`config.mk`:
```
export PLATFORM = ihp-sg13g2
export DESIGN_NAME = obstacle_spawn_scheduler
export DESIGN_NICKNAME = d
export VERILOG_FILES = /design/src/rtl/obstacle_spawn_scheduler.sv
export SDC_FILE = /design/constraint.sdc
export NUM_CORES = 1
export LEC_CHECK = 0
export ABC_AREA = 1
export ABC_CLOCK_PERIOD_IN_PS = 2300
export BUFFER_PORTS_ARGS = -buffer_cell sg13g2_buf_2
export CELL_PAD_IN_SITES_DETAIL_PLACEMENT = 0
export CELL_PAD_IN_SITES_GLOBAL_PLACEMENT = 1
export CORE_UTILIZATION = 44
export CTS_CLUSTER_DIAMETER = 200
export DETAILED_ROUTE_END_ITERATION = 12
export HOLD_SLACK_MARGIN = 0.03
export PLACE_DENSITY_LB_ADDON = 0.08
export SLEW_MARGIN = 10
export SYNTH_ARGS = -nofsm -noshare
export SYNTH_HDL_FRONTEND = slang
export SYNTH_SLANG_ARGS = --single-unit
```
`constraint.sdc`:
```
create_clock -name clk -period 2.3 [get_ports clk]
set_clock_uncertainty 0.05 [all_clocks]
set_input_delay 0.115 -clock clk [delete_from_list [all_inputs] [get_ports clk]]
set_output_delay 0.115 -clock clk [all_outputs]
set_load 0.005 [all_outputs]
```
`src/rtl/obstacle_spawn_scheduler.sv`:
```
// -----------------------------------------------------------------------------
// obstacle_spawn_scheduler
//
// Purpose:
//   Turns the LFSR random word into obstacle spawn requests. After a random
//   number of video frames it captures an X position, reduced into the legal
//   screen range, and offers it with an object type to the object manager over
//   a valid/ready handshake. It also tracks how many objects are alive and
//   holds off spawning while the on-screen limit is reached.
//
// Ports:
//   clk          system clock
//   rst          asynchronous reset, active-low
//   en           game running (level)
//   frame_tick   one-cycle pulse per video frame
//   rand_in      10-bit random word, new value every cycle
//   spawn_valid  spawn request pending (registered)
//   spawn_ready  object manager accepts the request
//   spawn_x      spawn X position, 0..X_MAX (registered)
//   spawn_type   object type (registered)
//   obj_done     one-cycle pulse when an object leaves the screen
//   active_cnt   live-object count (registered)
//   full         active_cnt == MAX_ACTIVE (combinational)
// -----------------------------------------------------------------------------
module obstacle_spawn_scheduler #(
  parameter int X_MAX      = 600,
  parameter int GAP_MIN    = 30,
  parameter int GAP_BITS   = 5,
  parameter int MAX_ACTIVE = 8
) (
  input  logic       clk,
  input  logic       rst,
  input  logic       en,
  input  logic       frame_tick,
  input  logic [9:0] rand_in,
  output logic       spawn_valid,
  input  logic       spawn_ready,
  output logic [9:0] spawn_x,
  output logic [1:0] spawn_type,
  input  logic       obj_done,
  output logic [3:0] active_cnt,
  output logic       full
);

  localparam logic [7:0] GAP_MIN_W = 8'(GAP_MIN);
  localparam logic [9:0] X_MAX_W   = 10'(X_MAX);
  localparam logic [9:0] X_WRAP_W  = 10'(X_MAX + 1);
  localparam logic [3:0] MAX_W     = 4'(MAX_ACTIVE);

  typedef enum logic [1:0] {
    ST_IDLE  = 2'd0,
    ST_WAIT  = 2'd1,
    ST_OFFER = 2'd2
  } state_t;

  state_t     r_state,     w_state_nxt;
  logic [7:0] r_gap_cnt,   w_gap_cnt_nxt;
  logic       r_valid,     w_valid_nxt;
  logic [9:0] r_x,         w_x_nxt;
  logic [1:0] r_type,      w_type_nxt;
  logic [3:0] r_cnt,       w_cnt_nxt;

  logic       w_full;
  logic       w_transfer;
  logic [7:0] w_gap_reload;

  // Because X_MAX >= 511, a 10-bit word is below 2*(X_MAX+1), so a single
  // conditional subtraction always lands in 0..X_MAX.
  function automatic logic [9:0] reduce_x(input logic [9:0] r);
    if (r <= X_MAX_W) begin
      return r;
    end
    return r - X_WRAP_W;
  endfunction

  assign w_full       = (r_cnt == MAX_W);
  assign w_transfer   = r_valid & spawn_ready;
  assign w_gap_reload = GAP_MIN_W + 8'(rand_in[GAP_BITS-1:0]);

  always_comb begin
    w_state_nxt   = r_state;
    w_gap_cnt_nxt = r_gap_cnt;
    w_valid_nxt   = r_valid;
    w_x_nxt       = r_x;
    w_type_nxt    = r_type;
    w_cnt_nxt     = r_cnt;

    case (r_state)
      ST_IDLE: begin
        if (en) begin
          w_gap_cnt_nxt = w_gap_reload;
          w_type_nxt    = rand_in[1:0];
          w_state_nxt   = ST_WAIT;
        end
      end
      ST_WAIT: begin
        if (!en) begin
          w_state_nxt = ST_IDLE;
        end else if (r_gap_cnt != 8'd0) begin
          if (frame_tick) begin
            w_gap_cnt_nxt = r_gap_cnt - 8'd1;
          end
        end else if (!w_full) begin
          // Expired gap and room on screen: capture and start offering.
          w_x_nxt     = reduce_x(rand_in);
          w_valid_nxt = 1'b1;
          w_state_nxt = ST_OFFER;
        end
      end
      ST_OFFER: begin
        // The offer is never withdrawn; en only selects where we go after it.
        if (w_transfer) begin
          w_valid_nxt   = 1'b0;
          w_gap_cnt_nxt = w_gap_reload;
          w_type_nxt    = rand_in[1:0];
          w_state_nxt   = en ? ST_WAIT : ST_IDLE;
        end
      end
      default: begin
        w_state_nxt = ST_IDLE;
        w_valid_nxt = 1'b0;
      end
    endcase

    // A transfer and an obj_done in the same cycle cancel out.
    if (w_transfer && !obj_done) begin
      w_cnt_nxt = r_cnt + 4'd1;
    end else if (!w_transfer && obj_done && (r_cnt != 4'd0)) begin
      w_cnt_nxt = r_cnt - 4'd1;
    end
  end

  always_ff @(posedge clk or negedge rst) begin
    if (!rst) begin
      r_state   <= ST_IDLE;
      r_gap_cnt <= 8'd0;
      r_valid   <= 1'b0;
      r_x       <= 10'd0;
      r_type    <= 2'd0;
      r_cnt     <= 4'd0;
    end else begin
      r_state   <= w_state_nxt;
      r_gap_cnt <= w_gap_cnt_nxt;
      r_valid   <= w_valid_nxt;
      r_x       <= w_x_nxt;
      r_type    <= w_type_nxt;
      r_cnt     <= w_cnt_nxt;
    end
  end

  assign spawn_valid = r_valid;
  assign spawn_x     = r_x;
  assign spawn_type  = r_type;
  assign active_cnt  = r_cnt;
  assign full        = w_full;

endmodule

```
Word-level counts from Yosys, hierarchy flattened

Cells that the tools add are included.

RAM bits: 0
Output and inout port bits: 18
Flip-flop bits (word level): 27
Word-level logic and storage cells: 74
Memory bits (read-only): 0
Input bits: 16
Memories: 0
Latch bits: 0

Divide/modulo/power cells: 0
Reduce and logical (&&, ||, !) cells: 16
$mul: 0
Bitwise logic cells: 4
Equal/unequal tests: 12
Shift-type cells: 0
$lt $le $gt $ge: 1
Muxes and demuxes: 30
Add/sub/neg operators: 5

Operators by type and width:

| cell                   | count |
|---|---|
| $mux 8                 | 5 |
| $pmux 8 s3             | 1 |
| $mux 10                | 2 |
| $mux 2                 | 7 |
| $ne 2x2->1 const B     | 7 |
| $le 10x10->1 const B   | 1 |
| $mux 1                 | 10 |
| $sub 10x10->10 const B | 1 |
| $mux 4                 | 2 |
| $reduce_and 4->1       | 2 |
| $reduce_bool 8->1      | 1 |
| $sub 8x1->8 const B    | 1 |
| $add 5x5->6 const A    | 1 |
| $ne 3x3->1 const B     | 2 |
| $pmux 2 s3             | 1 |
| $reduce_and 6->1       | 1 |
| $reduce_and 5->1       | 1 |
| $add 4x1->4 const B    | 1 |
| $eq 4x4->1 const B     | 1 |
| $pmux 2 s2             | 1 |
| $reduce_bool 2->1      | 2 |
| $reduce_bool 4->1      | 1 |
| $sub 4x1->4 const B    | 1 |
| $logic_and 1x1->1      | 3 |
| other kinds (9)        | 12 |

Longest topological paths before layout

Gate-level depths: netlist of run 1.

Depth in word-level cells: 7
Depth in mapped cells: 10
Mapped depth without buffers: 10

Least setup slack after synthesis of run 1

OpenSTA, ideal clock, no wires.

Kind: register -> register
Start: register r_gap_cnt[0]
End: register r_x[9] (netlist: spawn_x[9])
Setup slack: 1130 ps
Arrival time: 993 ps
Clock period less this slack: 1170 ps
Library setup time: 126 ps
Stages on the path, launching flop included: 11
Data required time: 2124 ps
Path buffers: 1
Cell sequence: dfrbpq_1 > nor2_2 > nand3_1 > nor3_2 > nand2_2 > nor2_1 > nand2_1 > nor2b_2 > buf_8 > nand3_1 > o21ai_1

Word-level cells in the longest chain between the ends: 3

Ends and longest elaborated chain:

| item                              | RTL line | source |
|---|---|---|
| start: declaration                | 57       | `logic [7:0] r_gap_cnt, w_gap_cnt_nxt;` |
| start signal: assignment          | 143      | `r_gap_cnt <= w_gap_cnt_nxt;` |
| $reduce_bool 8->1                 | 99       | `end else if (r_gap_cnt != 8'd0) begin` |
| $not 1->1 (no source line)        | --       |  |
| $reduce_and 4->1 (no source line) | --       |  |
| end signal: assignment            | 145      | `r_x <= w_x_nxt;` |
| end: declaration                  | 59       | `logic [9:0] r_x, w_x_nxt;` |

No other way between the ends.
A chain may end at the register's enable or synchronous reset.

Final worst setup path of run 1

Start: register r_state[0]
End: register r_x[4] (netlist: spawn_x[4])

Word-level cells in the longest chain between the ends: 2

Ends and longest elaborated chain:

| item                              | RTL line | source |
|---|---|---|
| start: declaration                | 56       | `state_t r_state, w_state_nxt;` |
| start signal: assignment          | 142      | `r_state <= w_state_nxt;` |
| $eq 2x1->1                        | 88       | `case (r_state)` |
| $reduce_and 4->1 (no source line) | --       |  |

No other way between the ends.

==> results.toml, run 1 <==
[synthesis]
synth_ff_type = "dfrbpq_1"
syn_nets = 247
yosysWarnings = 1
synth_top_area_share_pct = 43.84
ys_ff_latch = 27
yosysSeqAreaShare_pct = 43.84
synth_top_area_cell = "dfrbpq_1"
syn_inst = 231
ys_types = 25
synthTopCellsByArea = "dfrbpq_1 44%, nand2_1 17%, nand3_1 6.9%, inv_1 5.2%, a21oi_1 4.8%"
syn_area_um2 = 3017
synth_area_per_cell_um2 = 13.06

[floorplan]
core-area_um2 = 6516
die_area_um2 = 13880
start_util_pct = 46.31
die-width_um = 117.8
tap_cells = 0
die_h_um = 117.8
rows = 21
io_pins = 34

[cells_and_area]
num_antenna_cells = 0
final_net_count = 292
post-route-cell-area_um2 = 3406
area_growth_pct = 12.87
fin_util_pct = 52.27
fill_cells = 421
drive_above_1_share_pct = 17.09

[placed_design]
dp_hpwl_mm = 4.573
placed_area_um2 = 3328
portBuffers = 33
place_congestion = 0.4900

[global_route]
grt_pass1_wl_mm = 9.266
grt_max_degree = 9
antenna_found_initial = 0
grt_pass1_vias = 1617
grt.overflow.total = 0
gr-usage-all-layers_pct = 5.911

[setup_path]
worstReg2RegEnd = "spawn_x[4]"
critPathSlowestCell = "dfrbpq_1"
arrival_ps = 1490
start_kind = "flip-flop"
slowest_delay_ps = 220
path_cells = "inv_1 -> nor2_2 -> inv_1 -> nor2_1 -> nand3_1 -> buf_1 -> nor2_1 -> nand2_1 -> nand2_1"
rr_worst_depth = 9
worstSetupPathType = "reg2reg"
cp_max_fo = 8
critPathCaptureType = "flip-flop"
ff2ff_setup_slack_ps = 840
required_ps = 2330
r2r-start = "r_state[0]"

[routing]
routed_wl_mm = 5.667
drtIter0Drc = 72
drt-wirelength-per-cell_um = 20.61
vias = 1551
drc = 0
ant_nets = 0
vias_per_cell = 5.640
drt_first_pass_iters = 4

[clock_tree]
root_buffer = "buf_4"
cts.clk_slew.worst_paths_ps = 50
post_cts_resize_count = 0
htreeDepth = 2
cts_tree = "done"
numCtsBuffers = 5
cts_sinks = 27
clock_latency_ps = 200
ctsLongestPathBuffers = 2
holdBufCountCts = 0
post-cts-setup-buffers = 0

[timing]
drv_fanout = 0
finalMaxSlewViolations = 0
rsz0062_at_grt = "no"
clock.fmax_mhz = 686.3
setup_viol = 0
slew_headroom_pct = 86.22
finalHoldViolCount = 0
fin_setup_tns_ps = 0
period_needed_ps = 1457
whs_ps = 70.06
post-route-period-util_pct = 63.35
tightest_slew_ps = 345.6

[min_path]
hold_end = "spawn_x[8]"
worstHoldStart = "rand_in[8]"
hold_depth = 3
hold_class = "in2reg"

[job]
maxCapViolations = 0

[run_status]
status = "finished clean"

[power_and_ir_drop]
ir_drop_mv = 2.528
power_leakage_nw = 200.2
p_per_area_nw_per_um2 = 315.4
[how the worst max path moves through the flow]
stage               slack, ps  cells after the start         start    endpoint
finish                    840                      9    r_state[0]  spawn_x[4]
global placement          850                      9    r_state[0]  spawn_x[4]
global route              680                      9    r_state[0]  spawn_x[4]
detailed placement        860                      9    r_state[0]  spawn_x[4]
CTS                       830                      9    r_state[0]  spawn_x[4]
floorplan                1130                     10  r_gap_cnt[0]  spawn_x[9]
[synthesized netlist by cell type, types with 2 or more instances]
cell      number
a21oi_1       16
nor2_2         2
inv_1         29
nand2_1       72
o21ai_1        8
xor2_1         2
nand2_2        3
dfrbpq_1      27
xnor2_1        6
nor2_1        16
nand4_1        5
nand2b_1       5
nor3_1         6
nand3_1       23
[cells by family after synthesis]
kind of cell | after synthesis | synth area share, %
XOR/XNOR | 8 | 3.849
buffers and inverters | 33 | 7.036
AO/OA/AOI/OAI | 28 | 8.959
flip-flops | 27 | 43.84
AND/OR/NAND/NOR | 135 | 36.32
[layer usage]
| metal | global-route usage [%] | routed length, um | vias up |
|---|---|---|---|
| Metal3 | 10.44 | 2802 | 10 |
| Metal5 | 0 | 0 | - |
| Metal2 | 13.41 | 2767 | 685 |
| Metal1 | - | - | 856 |
| Metal4 | 0.1372 | 97 | 0 |
[through the flow]
step                std cells  worst slack [ps]  total power (W)
floorplan                 231              1130        0.0008225
global placement          269             849.8        0.0009022
detailed placement        269             857.2        0.0009029
global route              275             682.5         0.001128
finish                    275             842.9         0.001074
CTS                       275             830.5         0.001085
[cells in the final DEF, fill, tap and decap left out]
master and instances:
inv_1 30, nand2_1 72, nor2b_2 1, nand2_2 3, o21ai_1 8, nand3_1 23
xnor2_1 6, nand2b_1 5, xor2_1 2, buf_2 33, a21oi_1 16, a221oi_1 1
a21oi_2 1, nor2_1 16, nand4_1 5, buf_4 5, nor3_1 6, dfrbpq_1 27
nor3_2 1, or2_2 1, a22oi_1 1, nor2_2 2, a21o_1 1, buf_1 9
[power by group]
| group | total, W | internal [W] | switching (W) |
|---|---|---|---|
| Clock | 0.000181 | 0.0000818 | 0.0000994 |
| Combinational | 0.000182 | 0.0000831 | 0.0000992 |
| Sequential | 0.000710 | 0.000690 | 0.0000206 |
| Total | 0.00107 | 0.000855 | 0.000219 |
[layout make-up]
type                            instances  area (um^2)  area share (%)
Clock buffer                            5        72.58           2.131
Clock inverter                          1        5.443          0.1598
Inverter                               29        157.9           4.635
Multi-Input combinational cell        171         1482           43.53
Sequential cell                        27         1323           38.84
Timing Repair Buffer                   42        364.7           10.71
[worst max-delay path, delay by kind of cell (launching register included)]
| kind | cells | cell delay, ps |
|---|---|---|
| buf+inv | 3 | 430 |
| flops | 1 | 220 |
| simple gates | 6 | 640 |
[flip-flops by register name, indices dropped and copies added (netlist names)]
name	flops
spawn_valid	1
r_gap_cnt	8
r_state	2
spawn_x	10
spawn_type	2
active_cnt	4
Power figures use the tool's default switching activity.
==> inputs of run 2 (changes only) <==
--- a/config.mk
+++ b/config.mk
@@ -6,11 +6,11 @@
 export NUM_CORES = 1
 export LEC_CHECK = 0
 export ABC_AREA = 1
-export ABC_CLOCK_PERIOD_IN_PS = 2300
+export ABC_CLOCK_PERIOD_IN_PS = 1300
 export BUFFER_PORTS_ARGS = -buffer_cell sg13g2_buf_2
 export CELL_PAD_IN_SITES_DETAIL_PLACEMENT = 0
 export CELL_PAD_IN_SITES_GLOBAL_PLACEMENT = 1
-export CORE_UTILIZATION = 44
+export CORE_UTILIZATION = 38
 export CTS_CLUSTER_DIAMETER = 200
 export DETAILED_ROUTE_END_ITERATION = 12
 export HOLD_SLACK_MARGIN = 0.03
==> constraint.sdc (replaced) <==
create_clock -name clk -period 1.3 [get_ports clk]
set_clock_uncertainty 0.05 [all_clocks]
set_input_delay 0.065 -clock clk [delete_from_list [all_inputs] [get_ports clk]]
set_output_delay 0.065 -clock clk [all_outputs]
set_load 0.005 [all_outputs]
==> results.toml, run 2 (same netlist as run 1, synthesis figures left out) <==
[run_status]
status = "finished clean"

[power_and_ir_drop]
combPwrFrac_pct = 17.3
internal-power_w = 0.001524
p_switching_w = 0.0003892
power.share.switching_pct = 20.34
clock_power_share_pct = 16.9
p_per_area_nw_per_um2 = 521.2
ir_drop_mv = 8.313
power_leakage_nw = 265.2
seqPwrFrac_pct = 65.8

[routing]
vias_per_cell = 5.341
drt-wirelength-per-cell_um = 20.30
drtIter0Drc = 38
vias = 1597
ant_nets = 0
drt_first_pass_iters = 4
drc = 0
routed_wl_mm = 6.071

[floorplan]
start_util_pct = 39.08
rows = 23
die_h_um = 124.1
core-area_um2 = 7720
tap_cells = 0
io_pins = 34
die_area_um2 = 15400
die-width_um = 124.1

[cells_and_area]
largest_reg_flops = 10
area_growth_pct = 21.65
multiInputGateArea_um2 = 1530
drive_above_1_share_pct = 22.74
fill_cells = 493
final_cell_mix = "60 x nand2_1, 38 x buf_2, 30 x inv_1, 26 x dfrbpq_1, 24 x buf_1"
num_antenna_cells = 0
final_net_count = 316
fin_util_pct = 47.54
layout_commonest_cell = "nand2_1"
seqCellArea_um2 = 1325

[min_path]
hold_depth = 3
hold_class = "in2reg"

[global_route]
grt.overflow.total = 0
gr-usage-all-layers_pct = 5.426
grt_pass1_vias = 1635
grt_pass1_wl_mm = 9.475
antenna_found_initial = 0
grt_max_degree = 9

[setup_path]
arrival_ps = 1310
cp_max_fo = 8
cp_num_cells = 10
slowest_delay_ps = 190
critPathSlowestCell = "dfrbpq_1"
path_cells = "nor2_2 -> nand3_1 -> nor3_2 -> buf_2 -> nand3_1 -> nand3_1 -> nand2_2 -> nand2_2 -> nand2_2 -> nand2_2"
rr_worst_depth = 10
cp_common_cell = "nand2_2"
start_kind = "flip-flop"
critPathCaptureType = "flip-flop"
worstSetupPathType = "reg2reg"
crit_family = "simple AND/OR/NAND/NOR gates"
critPathBufInv = 1
required_ps = 1340

[clock_tree]
cts_sinks = 27
cts.clk_slew.worst_paths_ps = 50
cts_tree = "done"
root_buffer = "buf_4"
numCtsBuffers = 5
ctsLongestPathBuffers = 2
clock_latency_ps = 200
htreeDepth = 2

[timing]
clock.fmax_mhz = 786.3
period_needed_ps = 1272
drv_fanout = 0
finalMaxSlewViolations = 0
post-route-period-util_pct = 97.83
setup_viol = 0
slew_headroom_pct = 89.70
finalHoldViolCount = 0
fin_setup_tns_ps = 0
tightest_slew_ps = 258.2
rsz0062_at_grt = "yes"

[placed_design]
dp_hpwl_mm = 4.702
portBuffers = 33
place_congestion = 0.4867

[job]
maxCapViolations = 0
## run 2: final cells by class
type | instances | area share, %
inverters | 29 | 4.301
multi-input cells | 171 | 41.67
flip-flops and latches | 27 | 36.08
clock inverters | 1 | 0.1483
repair buffers | 66 | 15.82
clock buffers | 5 | 1.977
## run 2: timing repair
action                     4_1_cts  5_1_grt
pin swaps                        2        6
hold buffers                     1        1
setup endpoints to repair        1       19
setup buffers                    3        7
gates cloned                     0        0
hold endpoints to repair         1        3
resized for setup                3       15
## run 2: worst paths after layout
check	startpoint	slack [ps]	endpoint
hold / removal	en	50	r_state[0]
min in group asynchronous	rst	390	spawn_x[6]
setup / recovery	r_gap_cnt[0]	30	r_gap_cnt[1]
hold reg to reg	r_gap_cnt[2]	240	r_gap_cnt[2]
max in group asynchronous	rst	480	r_gap_cnt[7]
setup reg to reg	r_gap_cnt[0]	30	r_gap_cnt[1]
## run 2: routing by layer
metal   up-vias  GRT usage, %  wire [um]
Metal5        -             0          0
Metal4        0             0         36
Metal3        4         9.835       2972
Metal2      693         12.10       3062
Metal1      900             -          -
## run 2: worst register-to-register path: cells and delay by family, from the launching register on
kind	cells	stage delay [ps]
buffers and inverters	1	110
flip-flops	1	190
AND/OR/NAND/NOR	9	790
## run 2: through the flow
| step | cells | instance area (um^2) | setup WS (ps) | hold WS, ps | total power, W |
|---|---|---|---|---|---|
| 6_report | 299 | 3671 | 28.16 | 48.82 | 0.001913 |
| 5_1_grt | 299 | 3671 | -98.45 | 58.80 | 0.002009 |
| 4_1_cts | 292 | 3562 | 11.15 | 30.04 | 0.001927 |
| 3_5_place_dp | 282 | 3435 | 8.125 | 222.7 | 0.001606 |
| 3_3_place_gp | 282 | 3435 | 63.00 | 220.7 | 0.001607 |
| 2_1_floorplan | 231 | 3017 | 130.5 | 112.0 | 0.001455 |
## run 2: power groups by stage
stage          Sequential, W  Combinational (W)  Clock [W]
6_report             0.00126           0.000331   0.000324
3_3_place_gp         0.00128           0.000332          0
5_1_grt              0.00127           0.000380   0.000364
2_1_floorplan        0.00127           0.000184          0
4_1_cts              0.00126           0.000333   0.000334
3_5_place_dp         0.00128           0.000330          0
==> inputs of run 3 (changes only) <==
--- a/config.mk
+++ b/config.mk
@@ -10,6 +10,7 @@
 export BUFFER_PORTS_ARGS = -buffer_cell sg13g2_buf_2
 export CELL_PAD_IN_SITES_DETAIL_PLACEMENT = 0
 export CELL_PAD_IN_SITES_GLOBAL_PLACEMENT = 1
+export CORE_MARGIN = 20
 export CORE_UTILIZATION = 38
 export CTS_CLUSTER_DIAMETER = 200
 export DETAILED_ROUTE_END_ITERATION = 12
==> results.toml, run 3 (same netlist as run 1, synthesis figures left out) <==
[run_status]
status = "finished clean"

[routing]
drt-wirelength-per-cell_um = 19.83
routed_wl_mm = 5.849
drtIter0Drc = 42
vias_per_cell = 5.298
drc = 0
vias = 1563
drt_first_pass_iters = 4
ant_nets = 0

[clock_tree]
cts.clk_slew.worst_paths_ps = 60
cts_tree = "done"
htreeDepth = 2
clock_latency_ps = 200
root_buffer = "buf_4"
cts_sinks = 27
ctsLongestPathBuffers = 2
numCtsBuffers = 5

[timing]
slew_headroom_pct = 92.07
rsz0062_at_grt = "yes"
finalHoldViolCount = 0
drv_fanout = 0
period_needed_ps = 1242
whs_ps = 47.19
clock.fmax_mhz = 805.1
post-route-period-util_pct = 95.55
tightest_slew_ps = 198.8
finalMaxSlewViolations = 0
setup_viol = 0

[cells_and_area]
largest_reg_flops = 10
drive_above_1_share_pct = 27.12
area_growth_pct = 23.87
final_cell_mix = "56 x nand2_1, 36 x buf_2, 29 x inv_1, 24 x dfrbpq_1, 23 x nand3_1"
layout_commonest_cell = "nand2_1"
final_net_count = 312
num_antenna_cells = 0
fill_cells = 472
fin_util_pct = 50.61

[floorplan]
die-width_um = 129.1
tap_cells = 0
start_util_pct = 40.86
die_area_um2 = 16670
rows = 22
io_pins = 34
core-area_um2 = 7385
die_h_um = 129.1

[power_and_ir_drop]
internal-power_w = 0.001523
seqPwrFrac_pct = 65.8
power_leakage_nw = 238.5
combPwrFrac_pct = 17.3
p_per_area_nw_per_um2 = 512.2
power.share.switching_pct = 20.42
power.total_w = 0.001915
clock_power_share_pct = 16.9
ir_drop_mv = 4.915
p_switching_w = 0.0003910

[global_route]
gr-usage-all-layers_pct = 4.940
grt_pass1_wl_mm = 9.230
grt_max_degree = 9
grt_pass1_vias = 1655
antenna_found_initial = 0
grt.overflow.total = 0

[setup_path]
arrival_ps = 1260
required_ps = 1320
critPathSlowestCell = "dfrbpq_2"
start_kind = "flip-flop"
critPathCaptureType = "flip-flop"
path_cells = "nor2_2 -> nand3_1 -> nor3_2 -> nand2_2 -> nor2_2 -> nand2_2 -> nor2b_2 -> buf_8 -> nand3_1 -> o21ai_1"
worstSetupPathType = "reg2reg"
cp_max_fo = 8
slowest_delay_ps = 200

[placed_design]
place_congestion = 0.5191
dp_hpwl_mm = 4.744
portBuffers = 33

[job]
maxCapViolations = 0

[min_path]
hold_class = "in2reg"
-- run 3: cell type report --
class	count	area (um^2)	share of cell area, %
timing repair buffer	62	609.6	16.31
clock inverter	1	5.443	0.1456
clock buffer	5	72.58	1.942
inverter	29	159.7	4.272
sequential	27	1328	35.53
multi-input combinational	171	1562	41.80
-- run 3: critical path: cells and delay by family, from the launching register on --
family | cells | cell delay (ps)
simple gates | 8 | 720
flops | 1 | 200
buf+inv | 1 | 110
compound gates | 1 | 50
-- run 3: worst paths after layout --
kind                         startpoint          to  slack, ps  depth (start not counted)
max                        r_gap_cnt[0]  spawn_x[9]         60                         10
min                                  en  r_state[0]         50                          3
max reg2reg                r_gap_cnt[0]  spawn_x[9]         60                         10
min reg2reg                  spawn_x[5]  spawn_x[5]        240                          2
max in group asynchronous           rst  spawn_x[6]        870                          2
min in group asynchronous           rst  spawn_x[5]         60                          1
-- run 3: through the flow --
step | worst slack (ps) | std cells | cell area [um^2] | TNS, ps
finish | 57.89 | 295 | 3738 | 0
global route | -83.16 | 295 | 3738 | -820.4
CTS | 2.112 | 289 | 3544 | 0
detailed placement | -15.03 | 281 | 3436 | -24.83
global placement | 48.76 | 281 | 3436 | 0
floorplan | 130.5 | 231 | 3017 | 0
-- run 3: layer usage --
layer	global-route usage [%]	up-vias	part of all wire [%]	routed length, um
Metal1	-	894	-	-
Metal2	10.14	655	47	2759
Metal3	9.615	14	51	2977
Metal4	0	0	1.9	111
Metal5	0	-	0	0
-- run 3: power by group through the flow --
stage / logic (W) / registers, W / clock network, W
after floorplan: 0.000184 / 0.00127 / 0
after global placement: 0.000332 / 0.00127 / 0
after detailed placement: 0.000330 / 0.00127 / 0
after CTS: 0.000333 / 0.00126 / 0.000338
after global routing: 0.000370 / 0.00127 / 0.000365
final: 0.000332 / 0.00126 / 0.000323
-- run 3: repair_timing --
action	in CTS	in global routing
setup buffers	1	6
endpoints found under the hold margin	2	0
setup endpoints to repair	8	20
hold buffers	1	0
pin swaps	1	13
gates resized for setup	2	31
